<file path="src/rtl/load_store_unit.sv">
// Load/store unit: computes the effective address, runs one memory micro-op at a time
// (read-modify-write for sub-word stores) and returns a single registered response.
module load_store_unit #(
    parameter int MEM_WORDS = 1024
) (
    input  logic        clk,
    input  logic        rst,
    input  logic        req_valid,
    output logic        req_ready,
    input  logic        req_is_store,
    input  logic [2:0]  req_funct3,
    input  logic [31:0] req_base,
    input  logic [11:0] req_offset,
    input  logic [31:0] req_store_data,
    input  logic [4:0]  req_rd,
    input  logic        flush,
    output logic        mem_read_en,
    output logic        mem_write_en,
    output logic [31:0] mem_address,
    output logic [31:0] mem_write_data,
    input  logic [31:0] mem_read_data,
    output logic        resp_valid,
    output logic        resp_is_store,
    output logic [31:0] resp_data,
    output logic [4:0]  resp_rd,
    output logic        resp_fault
);

    typedef enum logic [2:0] {
        S_IDLE,
        S_LOAD,
        S_MERGE,
        S_WRITE,
        S_FAULT
    } state_t;

    state_t      r_state;
    logic        r_ready;
    logic        r_rd_en;
    logic        r_wr_en;
    logic [31:0] r_ea;
    logic [2:0]  r_funct3;
    logic        r_is_store;
    logic [4:0]  r_rd;
    logic [31:0] r_wdata;
    logic        r_resp_valid;
    logic        r_resp_is_store;
    logic [31:0] r_resp_data;
    logic [4:0]  r_resp_rd;
    logic        r_resp_fault;

    logic [31:0] w_ea;
    logic        w_misalign;
    logic        w_illegal;
    logic        w_range;
    logic        w_fault;
    logic        w_accept;

    // funct3[1:0] encodes the access size; funct3[2] marks an unsigned load.
    function automatic logic [31:0] f_extend(input logic [31:0] word, input logic [1:0] size,
                                             input logic uns, input logic [1:0] lane);
        logic [31:0] sh;
        sh = word >> {lane, 3'b000};
        case (size)
            2'b00:   f_extend = uns ? {24'b0, sh[7:0]}  : {{24{sh[7]}}, sh[7:0]};
            2'b01:   f_extend = uns ? {16'b0, sh[15:0]} : {{16{sh[15]}}, sh[15:0]};
            default: f_extend = word;
        endcase
    endfunction

    function automatic logic [31:0] f_merge(input logic [31:0] word, input logic [31:0] data,
                                            input logic [1:0] size, input logic [1:0] lane);
        logic [31:0] mask;
        logic [31:0] ins;
        mask = (size == 2'b00) ? 32'h0000_00FF : 32'h0000_FFFF;
        mask = mask << {lane, 3'b000};
        ins  = data << {lane, 3'b000};
        f_merge = (word & ~mask) | (ins & mask);
    endfunction

    assign w_ea = req_base + {{20{req_offset[11]}}, req_offset};

    always_comb begin
        w_misalign = 1'b0;
        case (req_funct3[1:0])
            2'b01:   w_misalign = w_ea[0];
            2'b10:   w_misalign = |w_ea[1:0];
            default: w_misalign = 1'b0;
        endcase
    end

    assign w_illegal = req_is_store ? (req_funct3[2] | (&req_funct3[1:0]))
                                    : ((&req_funct3[1:0]) | (req_funct3 == 3'b110));
    assign w_range   = (w_ea[31:2] >= 30'(MEM_WORDS));
    assign w_fault   = w_misalign | w_illegal | w_range;
    assign w_accept  = req_valid & r_ready & ~flush;

    always_ff @(posedge clk or negedge rst) begin
        if (!rst) begin
            r_state         <= S_IDLE;
            r_ready         <= 1'b1;
            r_rd_en         <= 1'b0;
            r_wr_en         <= 1'b0;
            r_ea            <= '0;
            r_funct3        <= '0;
            r_is_store      <= 1'b0;
            r_rd            <= '0;
            r_wdata         <= '0;
            r_resp_valid    <= 1'b0;
            r_resp_is_store <= 1'b0;
            r_resp_data     <= '0;
            r_resp_rd       <= '0;
            r_resp_fault    <= 1'b0;
        end else begin
            r_resp_valid <= 1'b0;
            r_resp_fault <= 1'b0;
            case (r_state)
                S_IDLE: begin
                    if (w_accept) begin
                        r_ea       <= w_ea;
                        r_funct3   <= req_funct3;
                        r_is_store <= req_is_store;
                        r_rd       <= req_rd;
                        r_wdata    <= req_store_data;
                        r_ready    <= 1'b0;
                        if (w_fault) begin
                            r_state <= S_FAULT;
                        end else if (!req_is_store) begin
                            r_state <= S_LOAD;
                            r_rd_en <= 1'b1;
                        end else if (req_funct3[1:0] == 2'b10) begin
                            r_state <= S_WRITE;
                            r_wr_en <= 1'b1;
                        end else begin
                            r_state <= S_MERGE;
                            r_rd_en <= 1'b1;
                        end
                    end
                end
                S_LOAD: begin
                    r_state <= S_IDLE;
                    r_ready <= 1'b1;
                    r_rd_en <= 1'b0;
                    if (!flush) begin
                        r_resp_valid    <= 1'b1;
                        r_resp_is_store <= 1'b0;
                        r_resp_rd       <= r_rd;
                        r_resp_data     <= f_extend(mem_read_data, r_funct3[1:0], r_funct3[2], r_ea[1:0]);
                    end
                end
                S_MERGE: begin
                    r_rd_en <= 1'b0;
                    if (flush) begin
                        r_state <= S_IDLE;
                        r_ready <= 1'b1;
                    end else begin
                        r_state <= S_WRITE;
                        r_wr_en <= 1'b1;
                        r_wdata <= f_merge(mem_read_data, r_wdata, r_funct3[1:0], r_ea[1:0]);
                    end
                end
                // The write is already committed at this edge, so a flush cannot cancel it.
                S_WRITE: begin
                    r_state         <= S_IDLE;
                    r_ready         <= 1'b1;
                    r_wr_en         <= 1'b0;
                    r_resp_valid    <= 1'b1;
                    r_resp_is_store <= 1'b1;
                    r_resp_rd       <= r_rd;
                    r_resp_data     <= '0;
                end
                S_FAULT: begin
                    r_state <= S_IDLE;
                    r_ready <= 1'b1;
                    if (!flush) begin
                        r_resp_valid    <= 1'b1;
                        r_resp_fault    <= 1'b1;
                        r_resp_is_store <= r_is_store;
                        r_resp_rd       <= r_rd;
                        r_resp_data     <= '0;
                    end
                end
                default: begin
                    r_state <= S_IDLE;
                    r_ready <= 1'b1;
                    r_rd_en <= 1'b0;
                    r_wr_en <= 1'b0;
                end
            endcase
        end
    end

    assign req_ready      = r_ready;
    assign mem_read_en    = r_rd_en;
    assign mem_write_en   = r_wr_en;
    assign mem_address    = {2'b00, r_ea[31:2]};
    assign mem_write_data = r_wdata;
    assign resp_valid     = r_resp_valid;
    assign resp_is_store  = r_resp_is_store;
    assign resp_data      = r_resp_data;
    assign resp_rd        = r_resp_rd;
    assign resp_fault     = r_resp_fault;

endmodule

</file>
<file path="config.mk">
export PLATFORM = asap7
export DESIGN_NAME = load_store_unit
export DESIGN_NICKNAME = d
export VERILOG_FILES = /design/src/rtl/load_store_unit.sv
export SDC_FILE = /design/constraint.sdc
export NUM_CORES = 1
export LEC_CHECK = 0
export ABC_AREA = 1
export BUFFER_PORTS_ARGS = -buffer_cell BUFx2_ASAP7_75t_R
export CORE_UTILIZATION = 52
export CORNER = BC
export DETAILED_ROUTE_END_ITERATION = 10
export GPL_TIMING_DRIVEN = 0
export PLACE_DENSITY = 0.84
export SYNTH_ARGS = -nofsm -noshare
export SYNTH_HDL_FRONTEND = slang
export SYNTH_SLANG_ARGS = --single-unit
export TNS_END_PERCENT = 100
</file>
<file path="constraint.sdc">
# times in ps, capacitances in fF
create_clock -name clk -period 350 [get_ports clk]
set_input_delay 87.5 -clock clk [delete_from_list [all_inputs] [get_ports clk]]
set_output_delay 87.5 -clock clk [all_outputs]
set_load 5 [all_outputs]
</file>
==> results of run 1 <==
per-stage QoR:
stage          total power [mW]  instances  area [um^2]
6_report                   1.34       1733          182
5_1_grt                    1.38       1733          182
4_1_cts                    1.34       1733          182
3_5_place_dp              0.749       1701          177
3_3_place_gp              0.745       1699          176
2_1_floorplan             0.661       1352          156
worst register-to-register path: stages, from the launching register on:
cell         delay [ps]
DFFASRHQNx1          39
INVx1                13
AND3x1               20
BUFx2                23
AND2x2               29
INVx1                22
AND2x2               27
BUFx2                33
BUFx2                38
AOI22x1              19
final timing paths:
check	slack (ps)	cells after the start	startpoint	to
max reg2reg	71	9	req_ready	mem_write_data[13]
max	19	20	req_base[0]	mem_write_en
min in group clk	39	3	req_store_data[24]	mem_write_data[24]
min reg2reg	40	1	mem_write_data[24]	mem_write_data[24]
min	33	1	rst	resp_rd[4]
max in group asynchronous	224	3	rst	resp_data[27]
cell usage after synthesis:
master,number
AND2x2,30
AND2x4,1
AND3x1,32
AO21x1,138
AO221x1,2
AO22x1,19
AO32x1,8
AOI21x1,90
AOI22x1,39
BUFx12f,3
BUFx2,75
BUFx3,2
BUFx4f,1
BUFx6f,2
DFFASRHQNx1,119
FAx1,1
INVx1,206
INVx2,5
NAND2x1,94
NAND2x2,10
NAND3x1,11
NOR2x1,113
NOR2x2,12
NOR3x1,3
OA211x2,9
OA21x2,37
OAI21x1,73
OAI22x1,8
OR2x2,4
OR4x1,2
TIEHIx1,1
TIELOx1,1
XNOR2x1,2
XNOR2x2,25
XOR2x1,4
XOR2x2,51
final cells by class:
class / count / share of cell area (%)
Tie cell: 121 / 2.91
Inverter: 211 / 5.11
Clock inverter: 9 / 0.417
Timing Repair Buffer: 225 / 9.30
Buffer: 83 / 3.76
Sequential cell: 119 / 24.8
Tap cell: 124 / 1.99
Clock buffer: 23 / 2.47
Multi-Input combinational cell: 818 / 49.3
flip-flops by register name (all words and copies together) (netlist names):
name,count
resp_is_store,1
r_ea,32
r_rd,5
mem_read_en,1
resp_rd,5
r_is_store,1
resp_valid,1
req_ready,1
r_state,3
mem_write_en,1
resp_fault,1
resp_data,32
r_funct3,3
mem_write_data,32
power by group through the flow:
stage	Combinational [mW]	Sequential, mW	Clock [mW]
CTS	0.374	0.367	0.602
finish	0.375	0.367	0.599
detailed placement	0.374	0.375	0
floorplan	0.286	0.375	0
global placement	0.367	0.377	0
global route	0.390	0.366	0.620
layer usage:
metal  track usage (%)  vias up  wire length [um]
M1                   -     4577                 -
M2                25.7     6323              1140
M3                26.4      830              1860
M4                3.54      135               456
M5                3.43        0               140
M6                   0        0                 0
M7                   0        -                 0
kinds of logic (layout without fill, tap and decap cells):
| family | Yosys count | count (layout) | share of synthesized area (%) |
|---|---|---|---|
| compound gates | 423 | 423 | 30.8 |
| xor+xnor | 82 | 82 | 8.77 |
| fa+ha+maj | 1 | 1 | 0.135 |
| buf+inv | 294 | 551 | 10.7 |
| flops | 119 | 119 | 29.9 |
| other cells | 2 | 121 | 0.0580 |
| simple gates | 312 | 312 | 19.7 |
cell usage in the layout, fill, tap and decap left out, types with 37 or more instances in the layout:
cell type      n
TIEHIx1      119
NAND2x1       94
XOR2x2        51
NOR2x1       113
INVx1        206
DFFASRHQNx1  119
AO21x1       138
OA21x2        37
OAI21x1       73
AOI22x1       39
AOI21x1       90
BUFx2        298
==> results by group, run 1 <==
Power
  • Leakage: 116 nW
  • Sw Share: between 30 and 40%
  • Combinational Power Share: 27.9%
  • P_int: about 0.9 mW
  • Net Sw Power: ~0.45 mW
  • Peak supply drop: 3.61 mV
  • Pwr per Cell Area: 7370 nW/um^2
  • Flop pwr share: between 20% and 30%
  • Clk network pwr share: 44.7%

Route
  • Vias: about 12000
  • Residual DRC: 0
  • Final wirelength: between 3 and 4 mm
  • ANT nets after route: 0
  • Via-to-Cell Ratio: about 6.8
  • Starting DRT DRC Count: 272
  • Drt pass-1 iters: 4
  • DR WL/cell: 2.08 um

Critical path
  • CP Buf/Inv Count: 4
  • CP startpoint kind: primary input
  • CP max-delay cell: FAx1
  • CP required: 393 ps
  • Kind of cell adding the most delay to the critical path: simple AND/OR/NAND/NOR gates
  • Crit path largest cell delay: approximately 39 ps
  • Most frequent CP cell: NAND2x1
  • Endpoint type of the worst setup path: flip-flop
  • Crit path DAT: 375 ps
  • Crit Path Max Fanout: 4
  • Critical-path cell list: BUFx2 > NAND2x1 > INVx1 > FAx1 > NOR2x1 > AOI21x1 > NOR2x1 > OAI21x1 > XOR2x2 > NAND2x1 > INVx1 > NAND2x1 > INVx1 > NAND2x1 > NOR2x1 > NAND2x1 > OAI21x1 > NAND2x1 > OAI21x1 > NAND2x2
  • CP Class: in2reg

STA
  • Final setup viols: 0
  • Slew @ Worst Pin: 109 ps
  • Final hold viol count: 0
  • Hold slack: 32.9 ps
  • Minimum clock period: between 300 and 400 ps
  • Max_slew headroom: 66.0%
  • Setup TNS: 0 ps
  • PnR worst setup slack: ~19 ps
  • Fin crit share: 94.6%
  • Slew Limit Fails: 0
  • F_max: about 3.0 GHz
  • Final setup skew: 3.19 ps
  • RSZ-0062 raised after global routing: no

Final layout
  • Fill cells: 1599
  • Area growth, synth to finish: 20.5%
  • Layout Utilization: 63.9%
  • Register area: 45.1 um^2
  • Nets: 1718
  • Diodes inserted: 0
  • Share of cells above drive strength 1: 32.6%
  • Multi-input gate area: 89.6 um^2

Global routing
  • GR Util All Layers: between 10% and 20%
  • Grt ovf: 0
  • Largest net degree at the start of global routing: 47
  • First-pass GRT wire length: roughly 5.6 mm
  • Vias in the first global route: 11100

Clock tree
  • TritonCTS clock tree: built
  • CTS max path bufs: 2
  • H-tree depth: 4
  • CTS root buf: BUFx4
  • Post_cts resized: 0
  • Sink Count: 119
  • CTS Buf Count: 17
  • Cts hold-fix bufs: 0
  • Post-CTS Setup Inserts: 0
  • Worst-Skew Late Latency: 62 ps
  • Clock-pin slew on the worst setup and hold paths: approximately 11 ps

Synthesis
  • Synth top area share: 29.9%
  • Post-synthesis register bit count: 119
  • Yosys cell types: 36
  • Post-Syn Area: about 150 um^2
  • Post-Syn Area per Cell: 0.122 um^2
  • Largest area contributor in the netlist: DFFASRHQNx1
  • Yosys warnings: 1
  • Largest cells by area after synthesis: DFFASRHQNx1 30%, AO21x1 8.0%, AOI21x1 7.0%, NOR2x1 6.5%, INVx1 6.0%
  • Register area share after synthesis: 29.9%
  • Mapped Cells: 1233

Floorplan
  • Die H: 19.0 um
  • Core area: 285 um^2
  • Die area: 362 um^2
  • Top Ports: 228
  • DIE WIDTH: 19.0 um
  • Row Count: 62
  • Initial Utilization: 53.0%

Placed design
  • Placement Setup Slack: -39.2 ps
  • Hpwl dp: 3.09 mm
  • IO Port Bufs: 223
  • GPL Wtd Cong: 0.598

Status
  • Outcome: finished, final reports clean

Min path
  • Hold crit path type: in2async

Flow run
  • MaxCap Viol Count: 0
(Power assumes the default switching activity.)
==> run 2, diff against run 1 <==
Clock period 350 ps to 280 ps, I/O delays scaled along.
==> results by group, run 2 (synthesis gave the netlist of run 1 again) <==
Status
  • Outcome: finished, violations left
  • Failing checks: negative setup slack

Final layout
  • Final Instance Count excl. Fillers: 1750 (+0.98%)
  • Finished Cell Area: 184 um^2 (+1.1%)
  • Diodes inserted: 0 (unchanged)
  • Nets: 1737 (+1.1%)
  • Commonest non-fill, non-tap cell in the layout: BUFx2
  • Share of cells above drive strength 1: 33.5% (+0.95 points)
  • Most frequent cells in the layout: 295 x BUFx2, 205 x INVx1, 138 x AO21x1, 119 x DFFASRHQNx1, 119 x TIEHIx1
  • Multi-input gate area: 89.8 um^2 (+0.20%)
  • Register area: 45.1 um^2 (unchanged)
  • Fill cells: 1562 (-2.3%)
  • Area growth, synth to finish: 21.8%

Placed design
  • GPL Wtd Cong: 0.605 (+1.1%)
  • Hpwl dp: 3.08 mm (-0.39%)
  • Placed cell count: 1701 (unchanged)
  • Placed inst area: 177 um^2 (about the same)
  • IO Port Bufs: 223 (unchanged)

Critical path
  • Endpoint type of the worst setup path: flip-flop
  • Crit Path Max Fanout: 4 (unchanged)
  • Worst R2R Path Depth: 9 (unchanged)
  • CP Class: in2reg
  • CP startpoint kind: primary input
  • Crit path DAT: 327 ps (-47 ps)
  • CP required: 323 ps (-70 ps)

Global routing
  • Grt ovf: 0 (unchanged)
  • GR Util All Layers: 12.2% (+0.041 points)
  • Largest net degree at the start of global routing: 43 (-8.5%)
  • Vias in the first global route: 11200 (+0.61%)
  • First-pass GRT wire length: 5.67 mm (+0.82%)

Clock tree
  • TritonCTS clock tree: built
  • H-tree depth: 4 (unchanged)
  • CTS Buf Count: 17 (unchanged)
  • CTS max path bufs: 2 (unchanged)
  • CTS root buf: BUFx4
  • Sink Count: 119 (unchanged)
  • Cts hold-fix bufs: 0 (unchanged)
  • Worst-Skew Late Latency: 62 ps (about the same)
  • Clock-pin slew on the worst setup and hold paths: 10 ps (about the same)

Route
  • Drt pass-1 iters: 3 (-1)
  • DR WL/cell: 2.08 um (+0.27%)
  • Via-to-Cell Ratio: 6.90 (+0.81%)
  • Starting DRT DRC Count: 205 (-25%)
  • ANT nets after route: 0 (unchanged)
  • Final wirelength: 3.64 mm (+1.3%)
  • Residual DRC: 0 (unchanged)
  • Vias: 12100 (+1.8%)

Floorplan
  • Die H: 19.0 um (unchanged)
  • Die area: 362 um^2 (unchanged)
  • Top Ports: 228 (unchanged)
  • Row Count: 62 (unchanged)
  • Initial Utilization: 53.0% (unchanged)
  • DIE WIDTH: 19.0 um (unchanged)
  • Core area: 285 um^2 (unchanged)

Power
  • Peak supply drop: 6.39 mV (+77%)
  • Leakage: 118 nW (+1.8%)
  • Pwr per Cell Area: 9090 nW/um^2 (+23%)

STA
  • Final hold viol count: 0 (unchanged)
  • Minimum clock period: ~280 ps
  • Final setup viols: 1 (+1)
  • Final setup skew: 3.50 ps (+0.305 ps)
  • Fin crit share: 102%
  • F_max: 3.52 GHz
  • Slew @ Worst Pin: 124 ps (+15.6 ps)
  • Max_slew headroom: 61.2% (-4.9 points)
  • Slew Limit Fails: 0 (unchanged)
  • PnR worst setup slack: -4.34 ps (-23.1 ps)
  • Hold slack: 15.8 ps (-17.1 ps)
  • RSZ-0062 raised after global routing: yes

Min path
  • Hold crit path type: in2async

Flow run
  • MaxCap Viol Count: 0 (unchanged)
run 2: changes by cell type in the layout (fill, tap and decap cells not counted):
cell,change
INVx4,-3
INVx3,+1
NAND2x2,+2
NOR2x1,-1
BUFx3,+21
NOR2x2,+1
INVx5,-1
INVx2,+1
BUFx6f,+1
BUFx12f,+1
INVx1,-1
BUFx2,-3
NAND2x1,-2
run 2: critical path: stages:
cell and delay [ps]:
BUFx2 16, XOR2x2 24, NAND2x1 17, INVx1 14, NAND2x1 13, NOR2x1 13
NAND2x2 15, NAND2x1 9, XOR2x2 27, NOR2x1 10, NAND2x1 14, INVx1 9
NAND2x1 9, NOR2x1 9, NAND2x1 15, OAI21x1 10, NAND2x1 11, OAI21x1 11
NAND2x2 10
run 2: where the power goes:
part           switching [mW]  internal (mW)
registers                   0          0.459
clock network           0.269          0.460
logic                   0.277          0.206
total                   0.546           1.12
run 2: path summary, 6_finish.rpt:
check                                    from            endpoint  slack, ps
min in group clk           req_store_data[23]  mem_write_data[23]         22
max reg2reg                           r_ea[1]       resp_data[27]         10
min                                       rst          resp_valid         16
max                               req_base[8]        mem_write_en         -4
min reg2reg                mem_write_data[26]  mem_write_data[26]         40
max in group asynchronous                 rst             r_ea[2]        161
run 2: final cells by class:
cell class | count | share of cell area (%)
buffer | 83 | 3.74
clock buffer | 24 | 2.48
clock inverter | 6 | 0.254
inverter | 211 | 5.07
multi-input combinational | 818 | 48.8
sequential | 119 | 24.5
tap | 124 | 1.97
tie | 121 | 2.88
timing repair buffer | 244 | 10.2
run 2: per-layer routing:
layer | routed length (um) | vias to the layer above | GRT usage, %
M7 | 0 | - | 0
M6 | 0 | 0 | 0
M5 | 125 | 0 | 3.10
M4 | 491 | 135 | 3.27
M3 | 1890 | 897 | 26.3
M2 | 1140 | 6433 | 26.5
M1 | - | 4614 | -
run 2: timing repair:
action                                  CTS  global route
resized for setup                         7             4
hold endpoints to repair                  0             0
endpoints found under the setup margin    5            37
pin swaps                                20            18
setup buffers                             7            13
run 2: metrics by stage:
step,total power [mW],setup TNS (ps),worst slack (ps),util (%)
after global routing,1.71,-31.2,-14.4,64.6
after floorplan,0.826,-183,-47.9,-
after CTS,1.67,-31.8,-13.6,64.1
after global placement,0.931,-1430,-84.4,61.8
final,1.67,-4.34,-4.34,64.6
after detailed placement,0.937,-1460,-88.5,62.1
==> run 3, diff against run 2 <==
Settings changed: CORE_UTILIZATION 52 to 41, PLACE_DENSITY 0.84 to 0.7.
==> results by group, run 3 (synthesis gave the netlist of run 1 again) <==
Global routing
  • Grt ovf: 0 (unchanged)
  • First-pass GRT wire length: 5.92 mm (+4.4%)
  • Largest net degree at the start of global routing: 43 (unchanged)
  • Vias in the first global route: 11200 (+0.39%)
  • GR Util All Layers: 10.4% (-1.8 points)

Final layout
  • Finished Cell Area: 184 um^2 (+0.13%)
  • Commonest non-fill, non-tap cell in the layout: BUFx2
  • Diodes inserted: 0 (unchanged)
  • Final Instance Count excl. Fillers: 1759 (+0.51%)
  • Area growth, synth to finish: 22.0%
  • Most frequent cells in the layout: 293 x BUFx2, 205 x INVx1, 138 x AO21x1, 119 x DFFASRHQNx1, 119 x TIEHIx1
  • Share of cells above drive strength 1: 33.3% (-0.23 points)
  • Nets: 1730 (-0.40%)

Critical path
  • Crit Path Max Fanout: 3 (-1)
  • CP required: 324 ps (about the same)
  • CP Buf/Inv Count: 4 (+1)
  • CP max-delay cell: FAx1
  • CP startpoint kind: primary input
  • Crit path DAT: 328 ps (about the same)
  • CP Class: in2reg
  • Critical-path cell list: BUFx12f > NAND2x2 > INVx2 > FAx1 > NOR2x1 > AOI21x1 > NOR2x1 > OAI21x1 > XOR2x2 > NAND2x1 > INVx1 > NAND2x1 > INVx1 > NAND2x1 > NOR2x1 > NAND2x1 > OAI21x1 > NAND2x1 > OAI21x1 > NAND2x2
  • Most frequent CP cell: NAND2x1
  • Kind of cell adding the most delay to the critical path: simple AND/OR/NAND/NOR gates
  • Crit path largest cell delay: 31 ps (+5 ps)
  • Endpoint type of the worst setup path: flip-flop

Route
  • Drt pass-1 iters: 4 (+1)
  • Starting DRT DRC Count: 151 (-26%)
  • Vias: 11800 (-2.0%)
  • Via-to-Cell Ratio: 6.73 (-2.5%)
  • Residual DRC: 0 (unchanged)
  • ANT nets after route: 0 (unchanged)
  • Final wirelength: 3.87 mm (+6.1%)
  • Wire length on M2: 1.33 mm (+17%)
  • DR WL/cell: 2.20 um (+5.6%)
  • DR WL M3: 2.01 mm (+6.5%)
  • M4 wire length: 390 um (-21%)

Power
  • Total power: 1.70 mW (+2.0%)
  • Peak supply drop: 4.59 mV (-28%)
  • Pwr per Cell Area: 9260 nW/um^2 (+1.9%)
  • Leakage: 118 nW (-0.15%)

STA
  • Slew Limit Fails: 0 (unchanged)
  • Hold slack: 16.2 ps (+0.381 ps)
  • Final hold viol count: 0 (unchanged)
  • Slew @ Worst Pin: 134 ps (+9.79 ps)
  • Max_slew headroom: 58.1% (-3.1 points)
  • Minimum clock period: 284 ps (+0.0981 ps)
  • PnR worst setup slack: -4.44 ps (-0.0981 ps)
  • F_max: 3.52 GHz (about the same)
  • Final setup skew: 3.09 ps (-0.410 ps)
  • RSZ-0062 raised after global routing: yes
  • Fin crit share: 102% (about the same)
  • Final setup viols: 3 (+2)

Clock tree
  • H-tree depth: 4 (unchanged)
  • Cts hold-fix bufs: 0 (unchanged)
  • TritonCTS clock tree: built
  • Clock-pin slew on the worst setup and hold paths: 10 ps (about the same)
  • Worst-Skew Late Latency: 62 ps (about the same)
  • CTS Buf Count: 17 (unchanged)
  • Sink Count: 119 (unchanged)
  • CTS max path bufs: 2 (unchanged)
  • CTS root buf: BUFx4

Min path
  • Hold crit path type: in2async

Floorplan
  • Core area: 361 um^2 (+27%)
  • DIE WIDTH: 21.2 um (+11%)
  • Die area: 449 um^2 (+24%)
  • Initial Utilization: 41.8% (-11 points)
  • Die H: 21.2 um (+11%)
  • Top Ports: 228 (unchanged)
  • Row Count: 70 (+13%)

Placed design
  • Placed cell count: 1717 (+0.94%)
  • GPL Wtd Cong: 0.583 (-3.7%)
  • Placed inst area: 177 um^2 (+0.26%)
  • IO Port Bufs: 223 (unchanged)
  • Hpwl dp: 3.29 mm (+6.6%)

Status
  • Outcome: finished, violations left
  • Failing checks: negative setup slack

Flow run
  • MaxCap Viol Count: 0 (unchanged)
[run 3: final timing paths]
kind	to	slack (ps)	cells after the start	start
min in group clk	mem_write_data[15]	22	3	req_store_data[15]
max in group asynchronous	resp_data[21]	156	3	rst
worst min register to register	mem_write_data[31]	40	1	mem_write_data[31]
worst max-delay path	mem_write_en	-4	20	req_offset[0]
worst min-delay path	resp_valid	16	1	rst
worst max register to register	resp_data[31]	9	9	r_ea[1]
[run 3: what timing repair did]
item / CTS / global route
setup buffers: 2 / 10
pin swaps: 19 / 17
endpoints found under the hold margin: 0 / 0
endpoints found under the setup margin: 10 / 35
gates resized for setup: 9 / 6
[run 3: routing by layer]
metal / part of all wire, % / track usage (%)
M7: 0 / 0
M6: 0 / 0
M5: 3.4 / 2.72
M4: 10 / 2.75
M3: 52 / 22.3
M2: 34 / 22.5
[run 3: metrics by stage]
step                      utilization (%)  worst slack, ps  TNS, ps
after floorplan                         -            -47.9     -183
after global placement               48.9            -87.4    -1595
after detailed placement             49.1            -87.4    -1601
after CTS                            50.6            -15.4    -35.6
after global routing                 51.0            -15.1    -37.5
final                                51.0            -4.44    -6.62
[run 3: area by class of cell]
class	instances	area, um^2
Clock buffer	25	4.90
Tap cell	140	4.08
Timing Repair Buffer	237	18.2
Clock inverter	5	0.394
Sequential cell	119	45.1
Multi-Input combinational cell	818	89.8
Buffer	83	6.94
Fill cell	2072	177
Tie cell	121	5.29
Inverter	211	9.32
[run 3: where the power goes]
part / internal [mW] / leakage [nW] / switching (mW) / total (mW)
logic: 0.203 / 98.9 / 0.277 / 0.480
registers: 0.459 / 13.9 / 0 / 0.459
clock network: 0.494 / 4.90 / 0.272 / 0.766
